==> src/rtl/packet_arbiter_pkg.sv <==
`default_nettype none
// ============================================================================
// Module  : packet_arbiter_pkg
// Brief   : Shared FSM state type and grant-index width helper.
// Revision: 1.0
// ============================================================================
package packet_arbiter_pkg;

    typedef enum logic [0:0] {
        IDLE = 1'b0,
        BUSY = 1'b1
    } arb_state_e;

    // Grant index width: never narrower than one bit, even for tiny N.
    function automatic int id_width(input int n);
        int w;
        w = $clog2(n);
        return (w < 1) ? 1 : w;
    endfunction

endpackage
`default_nettype wire

==> src/rtl/rr_priority_pick.sv <==
`default_nettype none
// ============================================================================
// Module  : rr_priority_pick
// Brief   : Finds the first set request at or after a pointer, wrapping N-1 -> 0.
// Revision: 1.0
// ============================================================================
module rr_priority_pick
    import packet_arbiter_pkg::*;
#(
    parameter  int N   = 4,
    localparam int IdW = id_width(N)
) (
    input  logic [N-1:0]   req_i,
    input  logic [IdW-1:0] ptr_i,
    output logic [N-1:0]   grant_oh_o,
    output logic [IdW-1:0] grant_idx_o,
    output logic           any_o
);

    always_comb begin : p_search
        int             pos;
        logic [IdW-1:0] cand;
        logic           found;
        grant_oh_o  = '0;
        grant_idx_o = '0;
        found       = 1'b0;
        pos         = 0;
        cand        = '0;
        for (int k = 0; k < N; k++) begin
            pos  = (int'(ptr_i) + k) % N;
            cand = IdW'(pos);
            if (!found && req_i[cand]) begin
                found            = 1'b1;
                grant_oh_o[cand] = 1'b1;
                grant_idx_o      = cand;
            end
        end
        any_o = found;
    end

endmodule
`default_nettype wire

==> src/rtl/packet_rr_arbiter.sv <==
`default_nettype none
// ============================================================================
// Module  : packet_rr_arbiter
// Brief   : Packet-locked round-robin arbiter with a registered output beat.
// Revision: 1.0
// ============================================================================
module packet_rr_arbiter
    import packet_arbiter_pkg::*;
#(
    parameter  int N      = 4,
    parameter  int ParamA = 8,
    localparam int IdW    = id_width(N)
) (
    input  logic                       i_clk,
    input  logic                       i_rst_n,
    input  logic [N-1:0]               i_req,
    input  logic [N-1:0][ParamA-1:0]   i_data,
    input  logic [N-1:0]               i_last,
    output logic [N-1:0]               o_ack,
    output logic                       o_valid,
    output logic [ParamA-1:0]          o_data,
    output logic                       o_last,
    output logic [IdW-1:0]             o_grant_id,
    input  logic                       i_ready
);

    arb_state_e          state_q, state_d;
    logic [IdW-1:0]      ptr_q, ptr_d;
    logic [IdW-1:0]      grant_q, grant_d;
    logic [N-1:0]        owner_oh_q, owner_oh_d;
    logic                valid_q, valid_d;
    logic [ParamA-1:0]   data_q, data_d;
    logic                last_q, last_d;

    logic [N-1:0]        pick_oh;
    logic [IdW-1:0]      pick_idx;
    logic                pick_any;
    logic                ack_en;
    logic [IdW-1:0]      ptr_next;

    rr_priority_pick #(
        .N (N)
    ) u_pick (
        .req_i       (i_req),
        .ptr_i       (ptr_q),
        .grant_oh_o  (pick_oh),
        .grant_idx_o (pick_idx),
        .any_o       (pick_any)
    );

    // Output stage is free when empty or draining this cycle.
    assign ack_en   = (state_q == BUSY) && i_req[grant_q] && (!valid_q || i_ready);
    assign o_ack    = ack_en ? owner_oh_q : '0;
    assign ptr_next = (grant_q == IdW'(N - 1)) ? '0 : grant_q + IdW'(1);

    always_comb begin
        state_d    = state_q;
        ptr_d      = ptr_q;
        grant_d    = grant_q;
        owner_oh_d = owner_oh_q;
        valid_d    = valid_q;
        data_d     = data_q;
        last_d     = last_q;

        if (ack_en) begin
            valid_d = 1'b1;
            data_d  = i_data[grant_q];
            last_d  = i_last[grant_q];
        end else if (valid_q && i_ready) begin
            valid_d = 1'b0;
        end

        case (state_q)
            IDLE: begin
                if (pick_any) begin
                    state_d    = BUSY;
                    grant_d    = pick_idx;
                    owner_oh_d = pick_oh;
                end
            end
            BUSY: begin
                if (ack_en && i_last[grant_q]) begin
                    state_d = IDLE;
                    ptr_d   = ptr_next;
                end
            end
            default: state_d = IDLE;
        endcase
    end

    always_ff @(posedge i_clk or negedge i_rst_n) begin
        if (!i_rst_n) begin
            state_q    <= IDLE;
            ptr_q      <= '0;
            grant_q    <= '0;
            owner_oh_q <= '0;
            valid_q    <= 1'b0;
            data_q     <= '0;
            last_q     <= 1'b0;
        end else begin
            state_q    <= state_d;
            ptr_q      <= ptr_d;
            grant_q    <= grant_d;
            owner_oh_q <= owner_oh_d;
            valid_q    <= valid_d;
            data_q     <= data_d;
            last_q     <= last_d;
        end
    end

    assign o_valid    = valid_q;
    assign o_data     = data_q;
    assign o_last     = last_q;
    assign o_grant_id = grant_q;

endmodule
`default_nettype wire
==> config.mk <==
export PLATFORM = asap7
export DESIGN_NAME = packet_rr_arbiter
export DESIGN_NICKNAME = d
export VERILOG_FILES = /design/src/rtl/packet_arbiter_pkg.sv /design/src/rtl/rr_priority_pick.sv /design/src/rtl/packet_rr_arbiter.sv
export SDC_FILE = /design/constraint.sdc
export NUM_CORES = 1
export LEC_CHECK = 0
export ABC_AREA = 1
export ABC_CLOCK_PERIOD_IN_PS = 200
export BUFFER_PORTS_ARGS = -buffer_cell BUFx2_ASAP7_75t_R
export CORE_MARGIN = 1
export CORE_UTILIZATION = 40
export CORNER = BC
export CTS_BUF_LIST = BUFx4_ASAP7_75t_R BUFx8_ASAP7_75t_R
export DETAILED_ROUTE_END_ITERATION = 12
export GPL_TIMING_DRIVEN = 1
export PLACE_DENSITY = 0.67
export RECOVER_POWER = 100
export SLEW_MARGIN = 10
export SYNTH_ARGS = -nofsm -noshare
export SYNTH_HDL_FRONTEND = slang
export SYNTH_SLANG_ARGS = --single-unit
==> constraint.sdc <==
# times in ps, capacitances in fF
create_clock -name i_clk -period 200 [get_ports i_clk]
set_input_delay 20 -clock i_clk [delete_from_list [all_inputs] [get_ports i_clk]]
set_output_delay 20 -clock i_clk [all_outputs]
set_load 0.5 [all_outputs]
Word-level counts from Yosys, hierarchy flattened
Index checks and enable logic that the tools add are counted.

Bits of input ports: 43. Output and inout port bits: 16. Register bits: 19. Logic and storage cells: 85.

Add/subtract/negate cells: 4. Multiplexer cells: 41. Bitwise gates (word level): 4. $lt $le $gt $ge: 9. Reduce and logical (&&, ||, !) cells: 19. Equal/unequal tests: 1.

Operators with widths (count): 4-bit two-way mux (5); 1-bit two-way mux (18); 8-bit binary-select mux with 2-bit select (1); 2-bit by 3-bit less-than comparator with 1-bit output (second input constant) (5); 1-bit binary-select mux with 2-bit select (6); 4-bit OR (3); 1-bit logical AND (11); 2-bit two-way mux (5); 1-bit demux with 2-bit select (4); 2-bit by 1-bit greater-or-equal comparator with 1-bit output (second input constant) (4); 8-bit two-way mux (1); 2-bit by 1-bit adder with 2-bit output (second input constant) (2); 2-bit adder (second input constant) (2); 1-bit logical NOT (4); 2-bit AND reduction (2); 2-bit == test (second input constant) (1); 1-bit case mux with 2 select lines (1); 2-bit nonzero test (1); 1-bit logical OR (1); 1-bit NOT (1).

Depth between registers and ports, before layout
Gate-level depths: netlist of run 1.

Depth in word-level cells: 14. Mapped depth: 10. Gate-level depth less buffers: 9.

Cells and area by module
A second synthesis of run 1 with hierarchy kept.

Cells, all modules: 233. Area, all modules: 30.108 µm².

By module, submodules not included: packet_rr_arbiter (instances 1, area an instance 21.476 µm², cells an instance 156, seq. area each 7.203 µm²); rr_priority_pick (instances 1, area an instance 8.631 µm², cells an instance 77, seq. area each 0.000 µm²).

Least setup slack after synthesis of run 1
No wires, ideal clock.

Path kind: reg-to-reg. Start: register ptr_q[0]. End: register grant_q[1], in the netlist o_grant_id[1]. Setup slack: -11.0 ps. Path buffers: 1. Arrival time: 195.9 ps. Cell stages (with the launch flop): 8. Data required time: 184.9 ps. Clock period less this slack: 211.0 ps. Library setup time: 15.1 ps. Cell sequence: DFFASRHQNx1 -> BUFx6f -> XNOR2x2 -> NOR2x2 -> OAI21x1 -> OAI21x1 -> NOR2x1 -> AOI21x1.

Word-level cells in the longest chain between the ends: 13. Elaborated cells between the ends (all ways): 26. Those cells by class: 3 x add/sub; 16 x mux; 7 x reduce/logical.

Ends and longest elaborated chain: from (decl) (line packet_rr_arbiter.sv:28) `logic [IdW-1:0] ptr_q, ptr_d;`; from (signal assigned) (line packet_rr_arbiter.sv:102) `ptr_q <= ptr_d;`; parallel branches: the longest is 13 deep, another holds 2-bit by 1-bit adder with 2-bit output; to (signal assigned) (line packet_rr_arbiter.sv:103) `grant_q <= grant_d;`; to (decl) (line packet_rr_arbiter.sv:29) `logic [IdW-1:0] grant_q, grant_d;`.

Parallel ways; which one is timed is not known. The select of a mux whose other input is x is not followed. A chain may end at the register's enable or synchronous reset.

Worst setup path after layout of run 1
Start: register grant_q[0], in the netlist o_grant_id[0]. End: output port o_ack[3].

Word-level cells in the longest chain between the ends: 5.

Ends and longest elaborated chain: 1-bit binary-select mux with 2-bit select (line packet_rr_arbiter.sv:52) `assign ack_en = (state_q == BUSY) && i_req[grant_q] && (!valid_q || i_ready);`; 1-bit two-way mux (implied by the code) (line packet_rr_arbiter.sv:52); 1-bit logical AND (2 in series) (line packet_rr_arbiter.sv:52); 4-bit two-way mux (line packet_rr_arbiter.sv:53) `assign o_ack = ack_en ? owner_oh_q : '0;`; to (decl) (line packet_rr_arbiter.sv:19) `output logic [N-1:0] o_ack,`.

No other way between the ends. The select of a mux whose other input is x is not followed.

==> flow_summary.json, run 1 <==
{
  "leakagePower_nw": 22.1,
  "mostFrequentLayoutCells": "BUFx2 (64), NAND2x1 (60), BUFx3 (31), NOR2x1 (28), INVx1 (24)",
  "rsz0062_at_grt": "yes",
  "critPathTopFamily": "flip-flops",
  "avgViaCountPerCell": 5.84,
  "maxClockFrequency_mhz": 4520,
  "status": "finished with violations",
  "clk_latency_ps": 39,
  "synth_cells": 240,
  "r2r_cells": 9,
  "setup_ws_ps": -21.1,
  "wl_per_cell_um": 1.52,
  "violations": "negative setup slack",
  "start_kind": "flop",
  "cts-root-buf": "BUFx4",
  "synth_area_leader_cell": "DFFASRHQNx1",
  "period_needed_ps": 221,
  "ys_warn_count": 1,
  "yosys-top-cells-area": "DFFASRHQNx1 (25%), NAND2x1 (20%), AOI21x1 (9.1%)",
  "netlist_area_sq_um": 28.3,
  "grtUsageTotal_pct": 7.07,
  "fin_area_sq_um": 39.8,
  "hpwl_um": 498,
  "ant_nets": 0,
  "gr-total-overflow": 0,
  "crit_required_ps": 180,
  "worst_hold_slack_ps": 8.97,
  "io_pins": 59,
  "hold_path_class": "input port to asynchronous set/reset pin",
  "final.period_utilization_pct": 111,
  "wl_um": 632,
  "worstPathCellList": "NOR2x1 > AOI211x1 > OAI21x1 > NOR2x2 > BUFx6f > AND2x2 > BUFx2",
  "cts_sinks": 19,
  "numCtsBuffers": 3,
  "synth_top_area_share_pct": 25.4,
  "clk_path_buf_depth": 2,
  "fin_cells": 415,
  "cpPeakStageDelay_ps": 58,
  "firstDrtPassIters": 2,
  "portBuffers": 58,
  "cp.buffers_inverters": 2,
  "start_util_pct": 41.8,
  "htree_num_levels": 1,
  "die_w_um": 10.4,
  "diodes": 0,
  "relSlewSlack_pct": 78.0,
  "critPathSlowestCell": "DFFASRHQNx1",
  "die_h_um": 10.4,
  "post_dp_cell_area_sq_um": 36.3,
  "rows": 30,
  "ys_seq_elements": 19,
  "netlist-cell-type-count": 23,
  "grt_pass1_vias": 2254,
  "setup_viol": 12,
  "finClkSkew_ps": 2.17,
  "ir_drop_v": 0.0117,
  "final_common_cell": "BUFx2",
  "finalSetupTns_ps": -86.9,
  "finalPower_w": 0.00201,
  "clk_pin_slew_ps": 17,
  "drt_iter0_drc": 32,
  "drive_gt1_share_pct": 41.7,
  "hold_viol": 0,
  "cts_tree": "built",
  "grt_pass1_wl_um": 1010,
  "crit_cells": 7,
  "core_sq_um": 67.8,
  "tightestPinTransition_ps": 70.5,
  "ys_seq_area_share_pct": 25.4,
  "drc": 0,
  "vias": 2422,
  "p_per_area_nw_per_um2": 50400,
  "slew_violations": 0,
  "ys.flop_type": "DFFASRHQNx1",
  "cap_violations": 0,
  "avgSynthCellArea_sq_um": 0.118,
  "critical_path_class": "flop to output port",
  "path_max_fanout": 5,
  "ys_async_sr_fraction_pct": 100,
  "die_area_sq_um": 108,
  "gp_congestion": 0.521,
  "dp_cells": 387,
  "grt_max_degree": 20,
  "nNetsFinal": 399,
  "crit_path_end_kind": "output port",
  "area_delta_synth_final_pct": 40.6,
  "critPathArrivalTime_ps": 201
}
-- worst min-delay path: cells and delay by family --
kind / cells / cell delay [ps]
buffers and inverters: 3 / 52
-- sequential cells by signal, summed over array words and instances, names as in the netlist --
register    flops
owner_oh_q      4
ptr_q           2
o_grant_id      2
o_last          1
o_valid         1
state_q         1
o_data          8
-- synth_stat cells (all sizes together), types with 8 or more instances --
cell type	instances
NOR2	32
BUF	13
OAI21	14
DFFASRHQN	19
NAND2	67
INV	28
AND2	8
OA21	10
AOI21	22
AO32	8
NOR3	9
-- cells by family after synthesis --
group                     share of synthesized area [%]
buffers and inverters                              9.01
AOI/OAI and AO/OA                                  23.6
DFF                                                25.4
xor gates and xnor gates                           1.70
and+or+nand+nor                                    40.1
other                                             0.154
-- repair_timing --
item | CTS | global route
gates resized for setup | 4 | 19
pin swaps | 2 | 25
cloned | 0 | 2
endpoints found under the hold margin | 20 | 0
hold buffers | 5 | 0
endpoints found under the setup margin | 11 | 20
setup buffers | 9 | 8
-- routing by layer --
metal / GRT usage [%] / vias to the layer above / wire length (um) / share of wire (%)
M7: 0 / - / 0 / 0
M6: 0 / 0 / 0 / 0
M5: 2.73 / 0 / 31 / 4.9
M2: 16.4 / 1284 / 242 / 38
M1: - / 973 / - / -
M3: 13.6 / 128 / 303 / 48
M4: 1.77 / 37 / 54 / 8.5
-- metrics by stage --
| stage | util [%] | setup slack, ps |
|---|---|---|
| 3_5_place_dp | 53.5 | -4.81 |
| 4_1_cts | 56.2 | -23.4 |
| 5_1_grt | 58.7 | -29.4 |
| 6_report | 58.7 | -21.1 |
| 2_1_floorplan | - | -11.0 |
| 3_3_place_gp | 53.5 | -2.38 |
-- final cells by class --
| cell class | instances | area (sq um) |
|---|---|---|
| fillers | 369 | 28.0 |
| multi-input cells | 179 | 19.2 |
| flip-flops and latches | 19 | 7.20 |
| clock buffers | 4 | 0.408 |
| tie cells | 19 | 0.831 |
| repair buffers | 106 | 9.10 |
| inverters | 28 | 1.34 |
| well taps | 60 | 1.75 |
-- path summary, 6_finish.rpt --
| kind | slack, ps | to | startpoint |
|---|---|---|---|
| max in group asynchronous | 151 | o_data[6] | i_rst_n |
| worst max register to register | -4 | ptr_q[1] | o_grant_id[0] |
| worst max-delay path | -21 | o_ack[3] | o_grant_id[0] |
| min in group i_clk | 10 | o_valid | i_ready |
| worst min-delay path | 9 | o_data[5] | i_rst_n |
| worst min register to register | 40 | o_last | o_last |
-- where the power goes --
part	switching (W)	internal [W]
Sequential	0.0000385	0.000261
Clock	0.0000461	0.0000479
Combinational	0.000876	0.000739
Total	0.000961	0.00105
Power figures use the tool's default switching activity.
==> inputs of run 2 (changes only) <==
--- a/config.mk
+++ b/config.mk
@@ -14,7 +14,7 @@
 export CTS_BUF_LIST = BUFx4_ASAP7_75t_R BUFx8_ASAP7_75t_R
 export DETAILED_ROUTE_END_ITERATION = 12
 export GPL_TIMING_DRIVEN = 1
-export PLACE_DENSITY = 0.67
+export PLACE_DENSITY = 0.74
 export RECOVER_POWER = 100
 export SLEW_MARGIN = 10
 export SYNTH_ARGS = -nofsm -noshare
==> flow_summary.json, run 2 (synthesized netlist as in run 1, its figures left out) <==
{
  "status": "finished with violations",
  "violations": "negative setup slack",
  "final_common_cell": "NAND2x1",
  "post-route-util_pct": 56.6,
  "grt_use_m2_pct": 16.1,
  "dp_cells": 383,
  "drc": 0,
  "drive_gt1_share_pct": 37.8,
  "ant_nets": 0,
  "period_needed_ps": 204,
  "dp_slack_ps": -1.75,
  "setup_viol": 7,
  "finalPower_w": 0.00185,
  "cts-root-buf": "BUFx4",
  "maxClockFrequency_mhz": 4910,
  "critical_path_class": "flop to output port",
  "p_seq_share_pct": 16.1,
  "relSlewSlack_pct": 83.4,
  "diodes": 0,
  "largest_reg_flops": 8,
  "gr-total-overflow": 0,
  "nFillCells": 388,
  "grt_pass1_vias": 2215,
  "drt_iter0_drc": 9,
  "switchingPower_w": 0.000895,
  "vias": 2351,
  "critPathArrivalTime_ps": 184,
  "htree_num_levels": 1,
  "portBuffers": 58,
  "area_delta_synth_final_pct": 35.5,
  "clk_path_buf_depth": 2,
  "p_per_area_nw_per_um2": 48100,
  "crit_path_end_kind": "output port",
  "grtUsageTotal_pct": 6.86,
  "finClkSkew_ps": 1.79,
  "io_pins": 59,
  "gr-usage-m4_pct": 1.15,
  "hold_viol": 0,
  "p_clk_share_pct": 4.6,
  "core_sq_um": 67.8,
  "slew_violations": 0,
  "finalSetupTns_ps": -16.1,
  "rows": 30,
  "firstDrtPassIters": 2,
  "grt_pass1_wl_um": 988,
  "busiest_layer": "M2",
  "die_area_sq_um": 108,
  "regArea_sq_um": 7.20,
  "use_m3_pct": 13.4,
  "start_kind": "flop",
  "start_util_pct": 41.8,
  "fin_cells": 407,
  "grt_max_degree": 20,
  "numCtsBuffers": 3,
  "hpwl_um": 491,
  "rsz0062_at_grt": "yes",
  "internal-power_w": 0.000951,
  "wl_per_cell_um": 1.48,
  "tightestPinTransition_ps": 53.1,
  "multi_input_area_sq_um": 18.7,
  "clk_latency_ps": 39,
  "leakagePower_nw": 20.8,
  "mostFrequentLayoutCells": "NAND2x1 (66), BUFx2 (59), BUFx3 (30), INVx1 (27), NOR2x1 (26)",
  "cts_tree": "built",
  "hold_path_class": "input port to asynchronous set/reset pin",
  "crit_required_ps": 180,
  "ir_drop_v": 0.0104,
  "final.period_utilization_pct": 102,
  "switching_share_pct": 48.5,
  "die_h_um": 10.4,
  "gp_congestion": 0.504,
  "clk_pin_slew_ps": 16,
  "cts_sinks": 19,
  "path_max_fanout": 6,
  "die_w_um": 10.4,
  "cap_violations": 0,
  "power.share.combinational_pct": 79.3,
  "avgViaCountPerCell": 5.78,
  "setup_ws_ps": -3.58,
  "wl_um": 601,
  "nNetsFinal": 391
}
-- run 2: area by class of cell --
cell class / instances / area share (%)
clock buffer: 3 / 0.798
clock inverter: 1 / 0.152
inverter: 28 / 3.38
multi-input combinational: 179 / 48.7
sequential: 19 / 18.8
tap: 60 / 4.56
tie: 19 / 2.17
timing repair buffer: 98 / 21.5
-- run 2: final timing paths --
check                                     end     startpoint  cells past startpoint  slack [ps]
worst max-delay path                 o_ack[0]  o_grant_id[0]                      7          -4
worst min-delay path            owner_oh_q[1]        i_rst_n                      3           8
worst max register to register  owner_oh_q[1]       ptr_q[0]                     10        -0.9
worst min register to register         o_last         o_last                      1          40
max in group asynchronous       owner_oh_q[2]        i_rst_n                      4         152
min in group i_clk                    o_valid        i_ready                      4          10
-- run 2: power by group through the flow --
stage                clock, W  sequential, W  combinational (W)
detailed placement          0       0.000309            0.00132
finish              0.0000856       0.000297            0.00146
global route        0.0000910       0.000300            0.00153
floorplan                   0       0.000293            0.00109
CTS                 0.0000868       0.000296            0.00142
global placement            0       0.000309            0.00131
-- run 2: worst max-delay path, stage by stage, from the launching register on --
cell         delay [ps]
DFFASRHQNx1          43
BUFx6f               18
NOR2x2                8
AOI211x1              9
OAI21x1              19
NOR2x2               16
AND2x2               17
BUFx3                12
-- run 2: timing repair --
item,CTS,global route
endpoints found under the hold margin,20,0
gates resized for setup,5,2
setup buffers,8,6
pin swaps,9,1
gates cloned,0,1
setup endpoints to repair,13,13
hold buffers,5,0
-- run 2: per-stage QoR --
step | hold slack, ps | cell area, sq um
5_1_grt | 9.31 | 38.4
2_1_floorplan | 3.10 | 29.2
4_1_cts | 8.73 | 37.6
3_3_place_gp | 29.2 | 35.9
6_report | 8.18 | 38.4
3_5_place_dp | 29.7 | 35.9
-- run 2: per-layer routing --
metal | wire [um] | part of all wire, % | vias up
M1 | - | - | 959
M2 | 246 | 41 | 1241
M3 | 286 | 48 | 123
M4 | 40 | 6.7 | 28
M5 | 27 | 4.5 | 0
M6 | 0 | 0 | 0
M7 | 0 | 0 | -
==> inputs of run 3 (changes only) <==
--- a/config.mk
+++ b/config.mk
@@ -8,13 +8,15 @@
 export ABC_AREA = 1
 export ABC_CLOCK_PERIOD_IN_PS = 200
 export BUFFER_PORTS_ARGS = -buffer_cell BUFx2_ASAP7_75t_R
+export CELL_PAD_IN_SITES_DETAIL_PLACEMENT = 0
+export CELL_PAD_IN_SITES_GLOBAL_PLACEMENT = 1
 export CORE_MARGIN = 1
-export CORE_UTILIZATION = 40
+export CORE_UTILIZATION = 38
 export CORNER = BC
 export CTS_BUF_LIST = BUFx4_ASAP7_75t_R BUFx8_ASAP7_75t_R
 export DETAILED_ROUTE_END_ITERATION = 12
 export GPL_TIMING_DRIVEN = 1
-export PLACE_DENSITY = 0.74
+export PLACE_DENSITY = 0.87
 export RECOVER_POWER = 100
 export SLEW_MARGIN = 10
 export SYNTH_ARGS = -nofsm -noshare
==> flow_summary.json, run 3 (synthesized netlist as in run 1, its figures left out) <==
{
  "status": "finished with violations",
  "violations": "negative hold slack, negative setup slack",
  "clk_path_buf_depth": 2,
  "critical_path_class": "flop to output port",
  "grtUsageTotal_pct": 6.81,
  "relSlewSlack_pct": 78.7,
  "final_common_cell": "NAND2x1",
  "internal-power_w": 0.000998,
  "start_util_pct": 39.4,
  "crit_path_end_kind": "output port",
  "grt_pass1_vias": 2341,
  "setup_ws_ps": -12.5,
  "tightestPinTransition_ps": 68.2,
  "portBuffers": 58,
  "p_seq_share_pct": 15.6,
  "cts_tree": "built",
  "r2r_cells": 9,
  "rsz0062_at_grt": "yes",
  "setup_viol": 5,
  "ir_drop_v": 0.0113,
  "cts_sinks": 19,
  "core_sq_um": 71.9,
  "clk_latency_ps": 39,
  "route.m3.wl_um": 292,
  "drt_iter0_drc": 27,
  "grt_pass1_wl_um": 1010,
  "drc": 0,
  "avgViaCountPerCell": 5.58,
  "diodes": 0,
  "wl_m2_um": 222,
  "multi_input_area_sq_um": 18.6,
  "mostFrequentLayoutCells": "NAND2x1 (66), BUFx2 (62), NOR2x1 (27), BUFx3 (26), INVx1 (24)",
  "wl_per_cell_um": 1.47,
  "cts-root-buf": "BUFx4",
  "crit_required_ps": 180,
  "post-route-util_pct": 54.0,
  "regArea_sq_um": 7.20,
  "slew_violations": 0,
  "htree_num_levels": 1,
  "die_h_um": 10.6,
  "power.share.combinational_pct": 79.5,
  "largest_reg_flops": 8,
  "cap_violations": 0,
  "p_clk_share_pct": 4.9,
  "period_needed_ps": 213,
  "die_area_sq_um": 113,
  "drive_gt1_share_pct": 39.0,
  "maxClockFrequency_mhz": 4710,
  "worst_hold_slack_ps": -0.138,
  "vias": 2292,
  "critPathArrivalTime_ps": 193,
  "hold_viol": 1,
  "switchingPower_w": 0.000904,
  "wl_um": 604,
  "ant_nets": 0,
  "io_pins": 59,
  "fin_cells": 411,
  "gp_congestion": 0.522,
  "switching_share_pct": 47.5,
  "area_delta_synth_final_pct": 37.0,
  "firstDrtPassIters": 3,
  "rows": 31,
  "die_w_um": 10.6,
  "hold_path_class": "input port to asynchronous set/reset pin",
  "m4WireLength_um": 60,
  "finClkSkew_ps": 2.06,
  "leakagePower_nw": 21.2,
  "hpwl_um": 494,
  "clk_pin_slew_ps": 17,
  "p_per_area_nw_per_um2": 49000,
  "numCtsBuffers": 3,
  "final.period_utilization_pct": 106,
  "nFillCells": 424,
  "nNetsFinal": 393,
  "path_max_fanout": 7,
  "finalSetupTns_ps": -50.3,
  "grt_max_degree": 20,
  "gr-total-overflow": 0,
  "dp_cells": 388,
  "start_kind": "flop"
}
## run 3: final cells by class
class,instances,share of cell area [%]
clock buffers,4,1.05
tie cells,19,2.14
repair buffers,100,22.0
multi-input cells,179,48.1
well taps,62,4.66
inverters,28,3.53
flip-flops and latches,19,18.6
## run 3: metrics by stage
step                worst slack (ps)  cell area, sq um  power [W]
floorplan                      -11.0              29.2    0.00139
global placement               0.221              36.2    0.00163
detailed placement             -2.05              36.2    0.00164
CTS                            -12.4              37.9    0.00182
global route                   -19.8              38.8    0.00198
finish                         -12.5              38.8    0.00190
## run 3: critical path, cell delays in order, from the launching register on
cell and delay (ps):
DFFASRHQNx1 43, BUFx6f 17, NOR2x2 8, AOI211x1 9
OAI21x1 19, NOR2x2 11, BUFx6f 15, AND2x2 15
BUFx2 12
## run 3: timing repair
action                                  4_1_cts  5_1_grt
setup buffers                                10        5
hold buffers                                  3        0
gates resized for setup                       2       15
cloned                                        0        1
pin swaps                                     4        9
endpoints found under the setup margin       13       16
endpoints found under the hold margin        20        0
## run 3: metal layers
metal  track usage (%)  share of wire [%]
M7                   0                  0
M6                   0                  0
M5                2.55                4.6
M4                1.55                9.9
M3                14.1                 48
M2                14.9                 37
## run 3: final timing paths
check / start / to / slack (ps)
setup / recovery: o_grant_id[0] / o_ack[2] / -13
hold / removal: i_rst_n / o_data[4] / -0.1
hold reg to reg: o_last / o_last / 40
max in group asynchronous: i_rst_n / ptr_q[0] / 186
setup reg to reg: o_grant_id[0] / ptr_q[0] / -0.3
min in group i_clk: i_ready / o_valid / 11
## run 3: power groups by stage
stage	Combinational, W	Sequential [W]	Clock [W]
finish	0.00151	0.000296	0.0000934
global route	0.00158	0.000299	0.0000985
CTS	0.00143	0.000295	0.0000943
detailed placement	0.00133	0.000309	0
global placement	0.00133	0.000307	0
floorplan	0.00109	0.000293	0
